<file path="config.mk">
export PLATFORM = ihp-sg13g2
export DESIGN_NAME = regfile_wr_arbiter
export DESIGN_NICKNAME = d
export VERILOG_FILES = /design/src/rtl/regfile_wr_arbiter.sv
export SDC_FILE = /design/constraint.sdc
export NUM_CORES = 1
export LEC_CHECK = 0
export ABC_AREA = 1
export BUFFER_PORTS_ARGS = -buffer_cell sg13g2_buf_2
export CAP_MARGIN = 10
export CORE_MARGIN = 24
export CORE_UTILIZATION = 40
export DETAILED_ROUTE_END_ITERATION = 6
export GPL_ROUTABILITY_DRIVEN = 0
export PLACE_DENSITY = 0.64
export REMOVE_ABC_BUFFERS = 1
export SLEW_MARGIN = 40
export SYNTH_ARGS = -nofsm -noshare
export SYNTH_HDL_FRONTEND = slang
export SYNTH_SLANG_ARGS = --single-unit
export TNS_END_PERCENT = 1
</file>
<file path="constraint.sdc">
create_clock -name clk -period 1.6 [get_ports clk]
set_input_delay 0.32 -clock clk [delete_from_list [all_inputs] [get_ports clk]]
set_output_delay 0.32 -clock clk [all_outputs]
set_load 0.05 [all_outputs]
</file>
<file path="src/rtl/regfile_wr_arbiter.sv">
// Two-requester write arbiter for a single register-file write port.
// RFWA_ROUND_ROBIN_EN selects round-robin; default is fixed A-over-B.
module regfile_wr_arbiter #(
    parameter int DATA_W = 32,
    parameter int ADDR_W = 5
) (
    input  logic              clk,
    input  logic              rst_n,
    input  logic              a_valid,
    output logic              a_ready,
    input  logic [ADDR_W-1:0] a_addr,
    input  logic [DATA_W-1:0] a_data,
    input  logic              b_valid,
    output logic              b_ready,
    input  logic [ADDR_W-1:0] b_addr,
    input  logic [DATA_W-1:0] b_data,
    output logic              rf_wEn,
    output logic [ADDR_W-1:0] rf_adr3,
    output logic [DATA_W-1:0] rf_word,
    input  logic [ADDR_W-1:0] q_addr,
    output logic              q_pending,
    output logic [15:0]       wr_count
);

    logic              r_a_vld;
    logic [ADDR_W-1:0] r_a_addr;
    logic [DATA_W-1:0] r_a_data;
    logic              r_b_vld;
    logic [ADDR_W-1:0] r_b_addr;
    logic [DATA_W-1:0] r_b_data;
    logic [15:0]       r_cnt;

    logic w_gnt_a;
    logic w_gnt_b;
    logic w_acc_a;
    logic w_acc_b;
    logic w_hit_a;
    logic w_hit_b;

`ifdef RFWA_ROUND_ROBIN_EN
    // 0 points at A, 1 points at B
    logic r_ptr;

    assign w_gnt_a = r_a_vld & (~r_b_vld | ~r_ptr);

    always_ff @(posedge clk or negedge rst_n) begin
        if (!rst_n) begin
            r_ptr <= 1'b0;
        end else if (w_gnt_a) begin
            r_ptr <= 1'b1;
        end else if (w_gnt_b) begin
            r_ptr <= 1'b0;
        end
    end
`else
    assign w_gnt_a = r_a_vld;
`endif

    assign w_gnt_b = r_b_vld & ~w_gnt_a;

    assign a_ready = rst_n & (~r_a_vld | w_gnt_a);
    assign b_ready = rst_n & (~r_b_vld | w_gnt_b);
    assign w_acc_a = a_valid & a_ready;
    assign w_acc_b = b_valid & b_ready;

    assign rf_wEn  = w_gnt_a | w_gnt_b;
    assign rf_adr3 = w_gnt_a ? r_a_addr :
                     w_gnt_b ? r_b_addr : '0;
    assign rf_word = w_gnt_a ? r_a_data :
                     w_gnt_b ? r_b_data : '0;

    assign w_hit_a   = r_a_vld & (r_a_addr == q_addr);
    assign w_hit_b   = r_b_vld & (r_b_addr == q_addr);
    assign q_pending = (q_addr != '0) & (w_hit_a | w_hit_b);

    assign wr_count = r_cnt;

    // Writes to x0 are dropped at acceptance so they never reach the port
    always_ff @(posedge clk or negedge rst_n) begin
        if (!rst_n) begin
            r_a_vld  <= 1'b0;
            r_a_addr <= '0;
            r_a_data <= '0;
        end else if (w_acc_a && (a_addr != '0)) begin
            r_a_vld  <= 1'b1;
            r_a_addr <= a_addr;
            r_a_data <= a_data;
        end else if (w_gnt_a) begin
            r_a_vld  <= 1'b0;
        end
    end

    always_ff @(posedge clk or negedge rst_n) begin
        if (!rst_n) begin
            r_b_vld  <= 1'b0;
            r_b_addr <= '0;
            r_b_data <= '0;
        end else if (w_acc_b && (b_addr != '0)) begin
            r_b_vld  <= 1'b1;
            r_b_addr <= b_addr;
            r_b_data <= b_data;
        end else if (w_gnt_b) begin
            r_b_vld  <= 1'b0;
        end
    end

    always_ff @(posedge clk or negedge rst_n) begin
        if (!rst_n) begin
            r_cnt <= 16'd0;
        end else if (rf_wEn && (r_cnt != 16'hFFFF)) begin
            r_cnt <= r_cnt + 16'd1;
        end
    end

endmodule

</file>
==> out/metrics.yaml, run 1 <==
clock_network:
  clock-sinks: 92
  clk_latency_ns: 0.29
  hold_buffers: 0
  cts_buffer_depth: 2
  ctsRootBufferMaster: "buf_8"
  cts_tree: "built"
  path_clk_slew_ns: 0.03
  h-tree-depth: 4
  cts_buffers: 17
logic_synthesis:
  yosysMostFrequentCell: "dfrbpq_1"
  yosys-top-cells-area: "dfrbpq_1 (56%), mux2_1 (8.2%), nand2_1 (5.2%)"
  netlist_area_mm2: 0.00801
  synth_top_area_share_pct: 56.3
  synth_seq_cells: 92
  seq_area_frac_synth_pct: 56.3
  synthCells: 470
  yosys_warnings: 1
  synth.distinct_cells: 24
  ys.flop_type: "dfrbpq_1"
  yosys.area.top_type: "dfrbpq_1"
  avgSynthCellArea_um2: 17.0
  netlist_top_cells_count: "dfrbpq_1 (92), nand2_1 (57), inv_1 (55)"
critical_path:
  regToRegEndpoint: "wr_count[5]"
  r2r_cells: 11
  crit_arrival_ns: 1.69
  cp-start-kind: "flop"
  rr_startpoint: "wr_count[0]"
  cp-end-kind: "flop"
  cp.required_ns: 1.78
  rrSetupSlack_ns: 0.09
  crit_fanout: 8
  crit_type: "reg2reg"
floorplanning:
  tap_cells: 0
  rows: 36
  initial_utilization_pct: 41.7
  die-area_mm2: 0.0359
  io_pins: 140
  core-area_mm2: 0.0192
  die_h_um: 190
  die_w_um: 190
min_path:
  min_from: "b_data[19]"
  hold_class: "in2reg"
  min_to: "r_b_data[19]"
  min_path_cells: 3
pwr:
  power_mw: 6.84
  power_density_mw_per_mm2: 654
  ir_drop_mv: 35.9
  leakage_nw: 619
finish:
  num-nets-final: 758
  design_area_mm2: 0.0105
  filler_cell_count: 1075
  final_util_pct: 54.5
  drive_above_1_share_pct: 30.9
  syn_to_final_growth_pct: 30.6
  antenna_cells: 0
timing:
  period_minus_slack_ns: 1.51
  worstMarginPinSlew_ns: 0.238
  slew_headroom_pct: 90.5
  fmax_ghz: 0.661
  fin_tns_setup_ns: 0
  drv_fanout: 1
  skew_ns: 0.00268
  grt_setup_unrepaired: "yes"
  hold_violations: 0
  finalSetupViolCount: 0
  slew_viol_final: 0
  period_share_pct: 94.6
route:
  drt_iter0_markers: 150
  avgViaCountPerCell: 5.44
  ant_nets: 0
  drc: 0
  wl_per_cell_um: 27.2
  wl_um: 18400
  dr_total_vias: 3684
  drt_first_pass_iters: 4
placed_design:
  port_buffers: 139
  dp_hpwl_um: 15000
  dpl-instance-area_mm2: 0.00957
status:
  outcome: "finished, violations left"
  violations: "max-fanout violations"
run:
  cap_violations: 0
global_routing:
  grt_use_total_pct: 6.95
  antenna_found_initial: 0
  grt_max_degree: 17
  grt_overflow: 0
  grt_pass1_vias: 4003
  grt_pass1_wl_um: 27800
==> critical path, cell delays in order, from the launching register on <==
cell and delay (ns):
dfrbpq_2 0.19, nand2_2 0.07, nor3_2 0.13, nand4_1 0.16, nor3_2 0.13, nand3_1 0.13, nor3_2 0.12, nand3_1 0.16
nand2_2 0.12, buf_8 0.11, nand2_2 0.06, nand2_2 0.03
==> cell families (layout without fill, tap and decap cells) <==
logic type | after synthesis | after routing | share of synthesized area (%)
AOI/OAI and AO/OA | 84 | 84 | 9.60
xor gates and xnor gates | 12 | 12 | 2.17
buffers and inverters | 81 | 288 | 6.48
DFF | 92 | 92 | 56.3
muxes | 36 | 36 | 8.15
and+or+nand+nor | 165 | 165 | 17.3
==> area by class of cell <==
type / count / area [um2] / share of cell area (%)
Sequential cell: 92 / 4520 / 43.2
Multi-Input combinational cell: 297 / 3010 / 28.7
Timing Repair Buffer: 211 / 1860 / 17.8
Inverter: 56 / 308 / 2.95
Clock inverter: 4 / 21.8 / 0.208
Clock buffer: 17 / 749 / 7.16
==> metrics by stage <==
| step | worst slack [ns] | hold WS (ns) | cells |
|---|---|---|---|
| final | 0.0871 | 0.204 | 677 |
| after global routing | -0.0536 | 0.185 | 677 |
| after CTS | 0.0183 | 0.187 | 670 |
| after detailed placement | 0.0320 | 0.286 | 649 |
| after global placement | 0.0963 | 0.281 | 649 |
| after floorplan | -1.06 | 0.268 | 445 |
==> sequential cells by signal, summed over array words and instances (netlist names) <==
register	count
r_b_addr	5
r_a_addr	5
r_a_data	32
r_a_vld	1
wr_count	16
r_b_vld	1
r_b_data	32
==> worst max path at each step <==
stage	start	end	slack, ns	depth (start not counted)
6_report	wr_count[0]	wr_count[5]	0.09	11
4_1_cts	wr_count[1]	wr_count[1]	0.02	11
3_5_place_dp	wr_count[1]	wr_count[1]	0.03	11
2_1_floorplan	r_a_vld	r_b_addr[2]	-1.06	4
3_3_place_gp	wr_count[1]	wr_count[3]	0.1	11
5_1_grt	wr_count[0]	wr_count[13]	-0.05	11
==> layer usage <==
metal	up-vias	track usage (%)	wire [um]
Metal5	-	0	0
Metal4	0	0	172
Metal3	41	12.0	8740
Metal2	1627	16.3	9480
Metal1	2016	-	-
==> what timing repair did <==
| item | CTS | global route |
|---|---|---|
| setup endpoints to repair | 30 | 37 |
| pin swaps | 1 | 7 |
| resized for setup | 10 | 14 |
| setup buffers | 0 | 7 |
==> where the power goes <==
| part | total, mW | switching, mW | internal [mW] |
|---|---|---|---|
| Combinational | 1.06 | 0.663 | 0.395 |
| Sequential | 3.59 | 0.114 | 3.48 |
| Clock | 2.18 | 0.682 | 1.50 |
| Total | 6.84 | 1.46 | 5.38 |
==> cell usage in the layout, fill, tap and decap left out <==
cell type / count
xnor2_1: 8
nand2b_1: 2
inv_1: 58
nor3_1: 4
nand4_1: 3
nand2_2: 28
buf_8: 2
nand2_1: 51
buf_1: 57
nand3_1: 22
a21oi_1: 37
nor4_1: 2
nor3_2: 3
buf_2: 147
dfrbpq_1: 87
xor2_1: 4
and2_1: 1
buf_4: 6
o21ai_1: 45
dfrbpq_2: 5
nor2_1: 42
mux2_1: 36
a221oi_1: 1
a22oi_1: 1
buf_16: 16
inv_2: 2
nor2b_1: 7
No activity file was read; power rests on OpenSTA's default activity.
==> inputs of run 2 (changes only) <==
BUFFER_PORTS_ARGS = unset   (was -buffer_cell sg13g2_buf_2)
CORE_UTILIZATION = 56   (was 40)
DONT_BUFFER_PORTS = 1   (was unset)
PLACE_DENSITY = 0.75   (was 0.64)
TNS_END_PERCENT = 30   (was 1)
==> out/metrics.yaml, run 2 (synthesized netlist as in run 1, its figures left out) <==
status:
  outcome: "finished, violations left"
  violations: "max-fanout violations, negative setup slack"
clock_network:
  cts_tree: "built"
  clk_latency_ns: 0.34
  cts_buffer_depth: 2
  clock-sinks: 92
  path_clk_slew_ns: 0.04
  ctsRootBufferMaster: "buf_4"
  h-tree-depth: 4
  cts_buffers: 17
route:
  drt_first_pass_iters: 4
  wl_um: 17100
  wl_metal3_um: 7440
  ant_nets: 0
  wl_metal4_um: 436
  dr_total_vias: 3443
  wl_per_cell_um: 29.9
  top_layer_used: "Metal5"
  drt_iter0_markers: 222
  avgViaCountPerCell: 6.02
  drc: 0
  wl_metal2_um: 9200
placed_design:
  port_buffers: 0
  dpl-instance-area_mm2: 0.00906
  dp_hpwl_um: 13500
run:
  cap_violations: 0
global_routing:
  antenna_found_initial: 0
  grt_overflow: 0
  grt_max_degree: 96
  grt_pass1_wl_um: 25500
  grt_pass1_vias: 3497
  grt_use_total_pct: 8.18
floorplanning:
  core-area_mm2: 0.0136
  die_h_um: 168
  tap_cells: 0
  io_pins: 140
  initial_utilization_pct: 59.1
  rows: 30
  die_w_um: 168
  die-area_mm2: 0.0281
critical_path:
  crit_type: "reg2reg"
  cp_cell_sequence: "nand2_2 -> nor3_2 -> nand4_1 -> nor3_2 -> nand3_1 -> nor3_2 -> nand3_1 -> nand2_2 -> buf_8 -> nand2_2 -> nand2_2"
  cp-end-kind: "flop"
  cp.required_ns: 1.82
  slowest_stage: "nand4_1"
  max_stage_delay_ns: 0.20
  crit_arrival_ns: 1.85
  cp-start-kind: "flop"
  crit_fanout: 8
  cp_common_cell: "nand2_2"
finish:
  drive_above_1_share_pct: 19.4
  num-nets-final: 653
  antenna_cells: 0
  final_util_pct: 71.4
  syn_to_final_growth_pct: 20.7
  mostFrequentLayoutCells: "dfrbpq_1 (89), inv_1 (58), nand2_1 (50)"
  final_common_cell: "dfrbpq_1"
  filler_cell_count: 605
  design_area_mm2: 0.00967
timing:
  finalSetupViolCount: 10
  drv_fanout: 1
  period_share_pct: 102
  setup_slack_ns: -0.0301
  fin_tns_setup_ns: -0.195
  grt_setup_unrepaired: "yes"
  period_minus_slack_ns: 1.63
  fmax_ghz: 0.613
  skew_ns: 0.00377
  hold_violations: 0
  slew_headroom_pct: 86.1
  slew_viol_final: 0
  worstMarginPinSlew_ns: 0.348
pwr:
  power_density_mw_per_mm2: 620
  leakage_nw: 321
  ir_drop_mv: 7.34
min_path:
  hold_class: "in2async"
run 2: cell types whose count changed in the layout (fill, tap and decap cells not counted):
cell / before / now
buf_1: 57 / 49
buf_16: 16 / 0
buf_2: 147 / 10
buf_4: 6 / 15
buf_8: 2 / 49
dfrbpq_1: 87 / 89
dfrbpq_2: 5 / 3
nand2_1: 51 / 50
nand2_2: 28 / 29
run 2: final timing paths:
check	start	end	slack (ns)	cells past startpoint
worst max register to register	wr_count[1]	wr_count[3]	-0.03	11
worst min-delay path	rst_n	r_a_data[1]	0.09	0
worst max-delay path	wr_count[1]	wr_count[3]	-0.03	11
worst min register to register	r_b_data[3]	r_b_data[3]	0.29	2
min in group clk	b_data[10]	r_b_data[10]	0.09	2
max in group asynchronous	rst_n	wr_count[0]	1.46	0
run 2: through the flow:
stage               power (mW)  setup slack (ns)  instances  hold slack (ns)
floorplan                 4.25             -1.06        445            0.268
global placement          4.61             0.151        541            0.281
detailed placement        4.66          -0.00225        541            0.286
CTS                       5.98          -0.00264        562           0.0808
global route              6.22            -0.138        572           0.0603
finish                    6.00           -0.0301        572           0.0879
run 2: layer usage:
layer   up-vias  track usage (%)
Metal5        -                0
Metal4        2                0
Metal3       94             12.7
Metal2     1555             20.9
Metal1     1792                -
run 2: report_power, final:
group / internal [mW] / switching (mW)
Sequential: 3.47 / 0.0995
Clock: 0.762 / 0.562
Combinational: 0.452 / 0.649
Total: 4.69 / 1.31
run 2: timing repair:
action                     in CTS  in global routing
setup buffers                   0                 10
hold buffers                    0                  0
pin swaps                       3                 12
gates resized for setup        14                 19
setup endpoints to repair      36                 28
run 2: area by class of cell:
| cell class | count | area (um2) | area share (%) |
|---|---|---|---|
| inverters | 56 | 308 | 3.19 |
| clock buffers | 17 | 392 | 4.05 |
| clock inverters | 4 | 21.8 | 0.225 |
| flip-flops and latches | 92 | 4510 | 46.7 |
| repair buffers | 106 | 1430 | 14.8 |
| multi-input cells | 297 | 3010 | 31.1 |
run 2: critical path, delay by kind of cell (launching register included):
kind                   cells  cell delay [ns]
buffers and inverters      1             0.13
and+or+nand+nor           10             1.19
DFF                        1             0.19
